===== config.mk =====
export PLATFORM = asap7
export DESIGN_NAME = ps2_keyboard
export DESIGN_NICKNAME = d
export VERILOG_FILES = /design/src/rtl/ps2_keyboard_pkg.sv /design/src/rtl/ps2_rx_fifo.sv /design/src/rtl/ps2_keyboard.sv
export SDC_FILE = /design/constraint.sdc
export NUM_CORES = 1
export LEC_CHECK = 0
export ABC_AREA = 1
export BUFFER_PORTS_ARGS = -buffer_cell BUFx2_ASAP7_75t_R
export CAP_MARGIN = 20
export CORE_MARGIN = 1
export CORE_UTILIZATION = 45
export CORNER = WC
export CTS_BUF_LIST = BUFx8_ASAP7_75t_R
export DETAILED_ROUTE_END_ITERATION = 8
export PLACE_DENSITY = 0.65
export SYNTH_ARGS = -nofsm -noshare
export SYNTH_HDL_FRONTEND = slang
export SYNTH_SLANG_ARGS = --single-unit

===== constraint.sdc =====
# times in ps, capacitances in fF
create_clock -name clk -period 570 [get_ports clk]
set_input_delay 0 -clock clk [delete_from_list [all_inputs] [get_ports clk]]
set_output_delay 0 -clock clk [all_outputs]
set_load 0.5 [all_outputs]

===== src/rtl/ps2_keyboard_pkg.sv =====
`default_nettype none
// ============================================================================
//  Module      : ps2_keyboard_pkg
//  Description : Shared constants and helpers for the PS/2 keyboard receiver.
//                Frame geometry, scan-code width, default FIFO depth, common
//                scan codes and the frame validity rule.
//  Revision    : 1.0  initial release
// ============================================================================
package ps2_keyboard_pkg;

    localparam int          PS2_FRAME_BITS = 11;
    localparam int          PS2_CODE_W     = 8;
    localparam int          FIFO_DEPTH     = 8;

    // Index of the stop bit within a frame (last sample).
    localparam logic [3:0]  PS2_STOP_IDX   = 4'(PS2_FRAME_BITS - 1);

    // Frequently used scan codes.
    localparam logic [7:0]  SC_A           = 8'h1C;
    localparam logic [7:0]  SC_BREAK       = 8'hF0;

    // A frame is good when the start bit is 0, the stop bit is 1 and the
    // eight data bits plus the parity bit hold an odd number of ones.
    function automatic logic ps2_frame_ok(input logic [9:0] frame,
                                          input logic       stop_bit);
        return ~frame[0] & stop_bit & (^frame[9:1]);
    endfunction

endpackage
`default_nettype wire


===== src/rtl/ps2_rx_fifo.sv =====
`default_nettype none
// ============================================================================
//  Module      : ps2_rx_fifo
//  Description : Synchronous scan-code FIFO. Pointers carry an extra wrap bit
//                so all DEPTH entries are usable. A push into a full FIFO is
//                accepted only when a pop happens in the same cycle.
//  Ports       : clk, rst        - clock, synchronous active-high reset
//                i_push, i_wdata - write request and data
//                i_pop           - read request (ignored while empty)
//                o_rdata         - head entry, zero while empty
//                o_empty, o_full - occupancy flags
//                o_drop          - push rejected because FIFO full
//                o_popped        - a pop took effect this cycle
//  Revision    : 1.0  initial release
// ============================================================================
module ps2_rx_fifo #(
    parameter int DEPTH = 8,
    parameter int WIDTH = 8
) (
    input  logic             clk,
    input  logic             rst,
    input  logic             i_push,
    input  logic [WIDTH-1:0] i_wdata,
    input  logic             i_pop,
    output logic [WIDTH-1:0] o_rdata,
    output logic             o_empty,
    output logic             o_full,
    output logic             o_drop,
    output logic             o_popped
);
    localparam int AW = $clog2(DEPTH);

    logic [WIDTH-1:0] r_mem [DEPTH];
    logic [AW:0]      r_wptr;
    logic [AW:0]      r_rptr;

    logic             w_empty;
    logic             w_full;
    logic             w_pop_en;
    logic             w_push_en;

    assign w_empty   = (r_wptr == r_rptr);
    assign w_full    = (r_wptr[AW-1:0] == r_rptr[AW-1:0]) &&
                       (r_wptr[AW] != r_rptr[AW]);
    assign w_pop_en  = i_pop & ~w_empty;
    // When full, the slot being written is the head that is leaving this cycle.
    assign w_push_en = i_push & (~w_full | w_pop_en);

    always_ff @(posedge clk) begin
        if (rst) begin
            r_wptr <= '0;
            r_rptr <= '0;
        end else begin
            if (w_push_en) r_wptr <= r_wptr + 1'b1;
            if (w_pop_en)  r_rptr <= r_rptr + 1'b1;
        end
    end

    always_ff @(posedge clk) begin
        if (!rst && w_push_en) r_mem[r_wptr[AW-1:0]] <= i_wdata;
    end

    assign o_rdata  = w_empty ? '0 : r_mem[r_rptr[AW-1:0]];
    assign o_empty  = w_empty;
    assign o_full   = w_full;
    assign o_drop   = i_push & ~w_push_en;
    assign o_popped = w_pop_en;

endmodule
`default_nettype wire


===== src/rtl/ps2_keyboard.sv =====
`default_nettype none
// ============================================================================
//  Module      : ps2_keyboard
//  Description : PS/2 device-to-host receiver. Oversamples ps2_clk/ps2_data,
//                deserialises 11-bit frames on falling ps2_clk edges, checks
//                start/parity/stop and queues good scan codes in a FIFO.
//  Ports       : clk        - system clock
//                clrn       - synchronous reset, active HIGH despite the name
//                ps2_clk    - raw PS/2 clock (asynchronous)
//                ps2_data   - raw PS/2 data (asynchronous)
//                nextdata_n - active-low pop request
//                data       - scan code at FIFO head, 8'h00 when empty
//                ready      - FIFO non-empty
//                overflow   - sticky: a good frame was lost to a full FIFO
//  Revision    : 1.0  initial release
// ============================================================================
module ps2_keyboard
    import ps2_keyboard_pkg::*;
#(
    parameter int FIFO_DEPTH = ps2_keyboard_pkg::FIFO_DEPTH
) (
    input  logic                  clk,
    input  logic                  clrn,
    input  logic                  ps2_clk,
    input  logic                  ps2_data,
    input  logic                  nextdata_n,
    output logic [PS2_CODE_W-1:0] data,
    output logic                  ready,
    output logic                  overflow
);
    // Synchronisers: [0] is stage 1. Data stages line up with clock stages 1-2.
    logic [2:0] r_clk_sync;
    logic [1:0] r_dat_sync;
    logic [3:0] r_cnt;
    logic [9:0] r_frame;
    logic       r_overflow;

    logic       w_fall;
    logic       w_sample;
    logic       w_push;
    logic       w_empty;
    logic       w_full;
    logic       w_drop;
    logic       w_popped;

    assign w_fall   = r_clk_sync[2] & ~r_clk_sync[1];
    assign w_sample = r_dat_sync[1];
    assign w_push   = w_fall && (r_cnt == PS2_STOP_IDX) &&
                      ps2_frame_ok(r_frame, w_sample);

    always_ff @(posedge clk) begin
        if (clrn) begin
            r_clk_sync <= 3'b111;
            r_dat_sync <= 2'b11;
            r_cnt      <= '0;
            r_frame    <= '0;
            r_overflow <= 1'b0;
        end else begin
            r_clk_sync <= {r_clk_sync[1:0], ps2_clk};
            r_dat_sync <= {r_dat_sync[0], ps2_data};

            if (w_fall) begin
                // Counter restarts after the stop bit whether or not the
                // frame was good; bad frames are simply not pushed.
                if (r_cnt == PS2_STOP_IDX) begin
                    r_cnt <= '0;
                end else begin
                    r_frame[r_cnt] <= w_sample;
                    r_cnt          <= r_cnt + 4'd1;
                end
            end

            // Drop and pop cannot coincide: a pop makes room for the push.
            if (w_drop)        r_overflow <= 1'b1;
            else if (w_popped) r_overflow <= 1'b0;
        end
    end

    ps2_rx_fifo #(
        .DEPTH (FIFO_DEPTH),
        .WIDTH (PS2_CODE_W)
    ) u_fifo (
        .clk      (clk),
        .rst      (clrn),
        .i_push   (w_push),
        .i_wdata  (r_frame[8:1]),
        .i_pop    (~nextdata_n),
        .o_rdata  (data),
        .o_empty  (w_empty),
        .o_full   (w_full),
        .o_drop   (w_drop),
        .o_popped (w_popped)
    );

    assign ready    = ~w_empty;
    assign overflow = r_overflow;

endmodule
`default_nettype wire


==> run metrics, run 1 <==
largest net degree at the start of global routing=33; # rows=47; final instance area=80.2 um2; Lkg Pwr=1050 nW; final setup vio count=0; outcome=complete, no violations; Power per Cell Area=3390 nW/um2; crit path launch type=register; final wirelength=1450 um; Final Cycle Share=92.2%; share of cells above drive strength 1=16.6%; Reg clk slew, reported paths=28 ps; length of routed wiring on M2=597 um; syn nets=616; YS warnings=1; dpl ws=45.8 ps; worst slew pin tran=191 ps; core area=164 um2; Comb power frac=2.5%; register area=27.7 um2; crit end category=register; final worst slack=44.3 ps; First-pass DRT Iterations=3; critical path arrival=583 ps; die area=226 um2; hold_ws=12.4 ps; DP HPWL=1060 um; # fillers=870; Reg power frac=57.5%; slew margin rel.=40.2%; total grt overflow=0; H-tree levels=3; Fin Clk Skew=5.40 ps; Distinct cells, synth=34; DR vias/cell=6.89; sequential fraction of the synthesis area=36.3%; Wirelength per Cell=2.02 um; Clk Latency, worst-skew pair=79 ps; post-synthesis cell area=76.4 um2; n_diodes=0; Starting Density=46.4%; CTS max path bufs=2; Post-CTS Setup Inserts=0; Boundary Pins=15; hold depth=5; reg2reg end=u_fifo.r_mem[2][2]; Iter 0 DRT Violations=150; Psw=58.2 uW; CP max FO=17; Max VDD drop=0.00119 V; synth-to-layout area growth=4.98%; total CTS buffers=9; routability cong.=0.543; Tmin final=526 ps; root buffer cell=BUFx8; die width=15.0 um; Worst R2R Setup Slack=44 ps; cells on worst reg2reg path=11; Die H=15.0 um; required time of the critical path=628 ps; Max Cap Violations=0; M4 wire len=99 um; sw frac=21.4%; Max Transition Viols Final=0; synthesis-stage register bit count=95; Post-Syn Instances=611; first-pass GRT wire length=2310 um; setup TNS=0 ps; RSZ-0062 raised after global routing=no; vias in the first global route=4,599; final hold vios=0; hold path startpoint=nextdata_n; multi-input combinational cell area=39.4 um2; commonest non-fill, non-tap cell in the layout=OAI21x1; min-delay worst type=primary input to register; M3 WL=726 um; Via Count=4,966; Post-Syn Area per Cell=0.125 um2; nets@finish=627; Non-Filler Instances=721; dpl cell area=77.2 um2; number of remaining DRC errors=0; RR Startpoint=r_frame[2]; Crit Path Category=register to register; Crit. Startpoint=r_frame[2]; CTS tree=done; Port-buffer cells=14; Cell Count Post-Placement=696; fmax=1900 MHz; clock power share=40.0%; post-route ant nets=0; clk sinks=95; Top Metal Used=M5; most frequent cells in the layout=OAI21x1 (102), INVx1 (96), DFFHQNx1 (95); internal power=213 uW; GR Util All Layers=8.06%
## synthesized netlist by cell type, drive strengths merged
master,n,area [um2]
OAI21,102,11.9
INV,99,4.37
DFFHQN,95,27.7
AO21,68,5.96
NOR2,54,4.78
BUF,46,4.87
AND3,34,3.09
NAND2,34,3.09
AOI21,23,2.68
OA211,10,1.17
AO32,8,0.933
NAND3,8,2.07
XNOR2,7,1.17
AND2,6,0.583
OR3,6,0.539
XOR2,4,0.671
OA21,3,0.306
OR2,2,0.175
AOI221,1,0.204
OR4,1,0.102
## cell families (layout without fill, tap and decap cells)
group | Yosys count | count (layout) | synth area share, %
compound gates | 215 | 215 | 30.3
xor+xnor | 11 | 11 | 2.41
buf+inv | 145 | 161 | 12.1
flops | 95 | 95 | 36.3
simple gates | 145 | 145 | 18.9
## area by class of cell
class	count	area share (%)
Sequential cell	95	34.6
Timing Repair Buffer	46	4.49
Clock buffer	11	2.40
Tap cell	94	3.42
Multi-Input combinational cell	371	49.2
Inverter	99	5.47
Clock inverter	5	0.491
## worst max-delay path by stage
stage                               to  slack (ps)  depth (start not counted)
floorplan             u_fifo.r_wptr[2]          86                         11
global placement    u_fifo.r_mem[2][7]          54                          8
detailed placement  u_fifo.r_mem[2][2]          46                          8
CTS                 u_fifo.r_mem[2][2]          44                         11
global route        u_fifo.r_mem[2][2]          19                         11
finish              u_fifo.r_mem[2][2]          44                         11
## power groups by stage
stage / sequential, mW / combinational (mW) / clock, mW
after global routing: 0.156 / 0.00708 / 0.115
final: 0.156 / 0.00676 / 0.109
after detailed placement: 0.162 / 0.00595 / 0
after CTS: 0.156 / 0.00677 / 0.110
after floorplan: 0.162 / 0.00553 / 0
after global placement: 0.162 / 0.00589 / 0
## layer usage
layer	vias to the layer above	GRT usage, %
M4	28	1.25
M6	0	0
M5	0	2.26
M1	1992	-
M7	-	0
M3	224	16.2
M2	2722	19.4
## critical path: stages (launching register included)
cell      delay, ps
DFFHQNx1        114
BUFx6f           52
NAND2x2          22
AOI21x1          26
INVx1            22
AOI21x1          18
OAI21x1          23
AOI21x1          23
AND2x4           57
NAND2x1          83
NOR2x1           40
NOR2x1           19
## flip-flops by register name, indices dropped and copies added, names as in the netlist, named ones only
register / flops
u_fifo.r_mem: 64
r_frame: 10
r_cnt: 4
u_fifo.r_rptr: 4
u_fifo.r_wptr: 4
r_clk_sync: 3
r_dat_sync: 2
overflow: 1
## stage by stage
| step | power (mW) | utilization, % |
|---|---|---|
| after floorplan | 0.167 | - |
| after global placement | 0.168 | 46.9 |
| after CTS | 0.273 | 48.8 |
| after detailed placement | 0.168 | 46.9 |
| final | 0.272 | 48.8 |
| after global routing | 0.278 | 48.8 |
## repair_timing
action | in CTS | in global routing
hold endpoints to repair | 6 | 0
gates resized for setup | 0 | 0
endpoints found under the setup margin | 0 | 0
hold buffers | 9 | 0
(Power assumes the default switching activity.)
==> run 2, diff against run 1 <==
- ABC_CLOCK_PERIOD_IN_PS: unset -> 570
- CORE_ASPECT_RATIO: unset -> 2
- PLACE_DENSITY: 0.65 -> 0.68
==> run metrics, run 2 (synthesis results as in run 1) <==
total grt overflow=0 (unchanged); Cell Count Post-Placement=735 (+5.6%); clk sinks=95 (unchanged); synth-to-layout area growth=6.30%; number of remaining DRC errors=0 (unchanged); final hold vios=0 (unchanged); Fin Clk Skew=5.38 ps (-0.0255 ps); slew margin rel.=33.4% (-6.8 points); fmax=1850 MHz (-2.5%); Reg clk slew, reported paths=25 ps (-3 ps); Most Frequent Cell on Critical Path=AOI21x1; length of routed wiring on M2=458 um (-23%); Top Metal Used=M5; RSZ-0062 raised after global routing=no; worst slew pin tran=213 ps (+21.9 ps); dpl ws=34.8 ps (-11.0 ps); Lkg Pwr=1050 nW (-0.34%); core area=166 um2 (+0.98%); Boundary Pins=15 (unchanged); Hold Buf Count CTS=9 (unchanged); commonest non-fill, non-tap cell in the layout=OAI21x1; Largest register FFs=64 (unchanged); GR Util All Layers=8.37% (+0.32 points); total CTS buffers=9 (unchanged); nets@finish=626 (-0.16%); crit end category=register; outcome=complete, no violations; final wirelength=1490 um (+2.3%); hold path startpoint=nextdata_n; Max Cap Violations=0 (unchanged); min-delay worst type=primary input to register; Post-CTS Setup Inserts=0 (unchanged); utilization after layout=48.9% (+0.14 points); H-tree levels=3 (unchanged); crit-path cells=INVx1 > NAND2x1 > AOI21x1 > INVx1 > AOI21x1 > OAI21x1 > AOI21x1 > AND2x4 > BUFx6f > NAND3x2 > OAI21x1; crit path max-delay cell type=DFFHQNx1; Crit path largest cell delay=102 ps (-12 ps); Die H=20.4 um (+36%); Via Count=4,841 (-2.5%); Iter 0 DRT Violations=101 (-33%); Wirelength per Cell=1.96 um (-2.8%); crit-path leading delay family=compound AO/OA/AOI/OAI gates; DP HPWL=1150 um (+8.2%); # fillers=878 (+0.92%); most frequent cells in the layout=OAI21x1 (102), INVx1 (98), DFFHQNx1 (95); Non-Filler Instances=759 (+5.3%); CP max FO=11 (-6); CTS max path bufs=2 (unchanged); setup TNS=0 ps (unchanged); Final Cycle Share=94.6% (+2.4 points); post-CTS sizing=0 (unchanged); required time of the critical path=624 ps (-3 ps); final worst slack=30.6 ps (-13.7 ps); Port-buffer cells=14 (unchanged); post-route ant nets=0 (unchanged); final setup vio count=0 (unchanged); n_diodes=0 (unchanged); First-pass DRT Iterations=4 (+1); first-pass GRT wire length=2360 um (+2.1%); DR vias/cell=6.38 (-7.4%); Max VDD drop=0.00135 V (+14%); M3 WL=884 um (+22%); routability cong.=0.592 (+9.2%); Crit Path Category=register to register; Clk Latency, worst-skew pair=78 ps (about the same); largest net degree at the start of global routing=34 (+3.0%); Starting Density=46.0% (-0.45 points); crit path launch type=register; Crit path buffers/inverters=3 (+1); root buffer cell=BUFx8; # rows=67 (+43%); M4 wire len=82 um (-17%); RR Startpoint=r_frame[1]; vias in the first global route=4,729 (+2.8%); Tmin final=539 ps (+13.7 ps); share of cells above drive strength 1=16.0% (-0.59 points); CTS tree=done; Power per Cell Area=3320 nW/um2 (-2.1%); Max Transition Viols Final=0 (unchanged); die width=11.2 um (-25%); critical path arrival=594 ps (+11 ps); die area=229 um2 (+1.4%); Crit. Startpoint=r_frame[1]
## run 2: per-stage QoR
step	power (mW)	hold WS (ps)	instance area (um2)
2_1_floorplan	0.167	16.4	76.4
3_3_place_gp	0.168	41.3	78.3
3_5_place_dp	0.168	41.4	78.3
4_1_cts	0.270	11.7	81.2
5_1_grt	0.275	17.4	81.2
6_report	0.269	13.7	81.2
## run 2: path summary, 6_finish.rpt
kind              slack, ps                 end  cells after the start
setup reg to reg         31  u_fifo.r_mem[6][7]                     11
hold reg to reg          69       r_clk_sync[1]                      1
hold / removal           14            register                      5
setup / recovery         31  u_fifo.r_mem[6][7]                     11
## run 2: layout make-up
class                           count  area (um2)  share of cell area [%]
Multi-Input combinational cell    371        39.4                    48.6
Sequential cell                    95        27.7                    34.1
Inverter                           99        4.39                    5.41
Tap cell                          134        3.91                    4.81
Timing Repair Buffer               45        3.53                    4.35
Clock buffer                       12        2.10                    2.59
Clock inverter                      3       0.131                   0.162
## run 2: tightest hold or removal path, cell delays in order
cell and delay [ps]:
BUFx2 19, INVx1 13, NAND2x1 32, NAND2x1 21, AND3x1 27
## run 2: where the power goes
group | switching [mW] | internal, mW
combinational | 0.00352 | 0.00243
clock | 0.0497 | 0.0565
sequential | 0.000314 | 0.156
total | 0.0535 | 0.215
## run 2: per-layer routing
metal  GRT usage, %  vias to the layer above
M7                0                        -
M6                0                        0
M5             3.29                        0
M4             1.50                       26
M3             20.3                      179
M2             14.8                     2647
M1                -                     1989
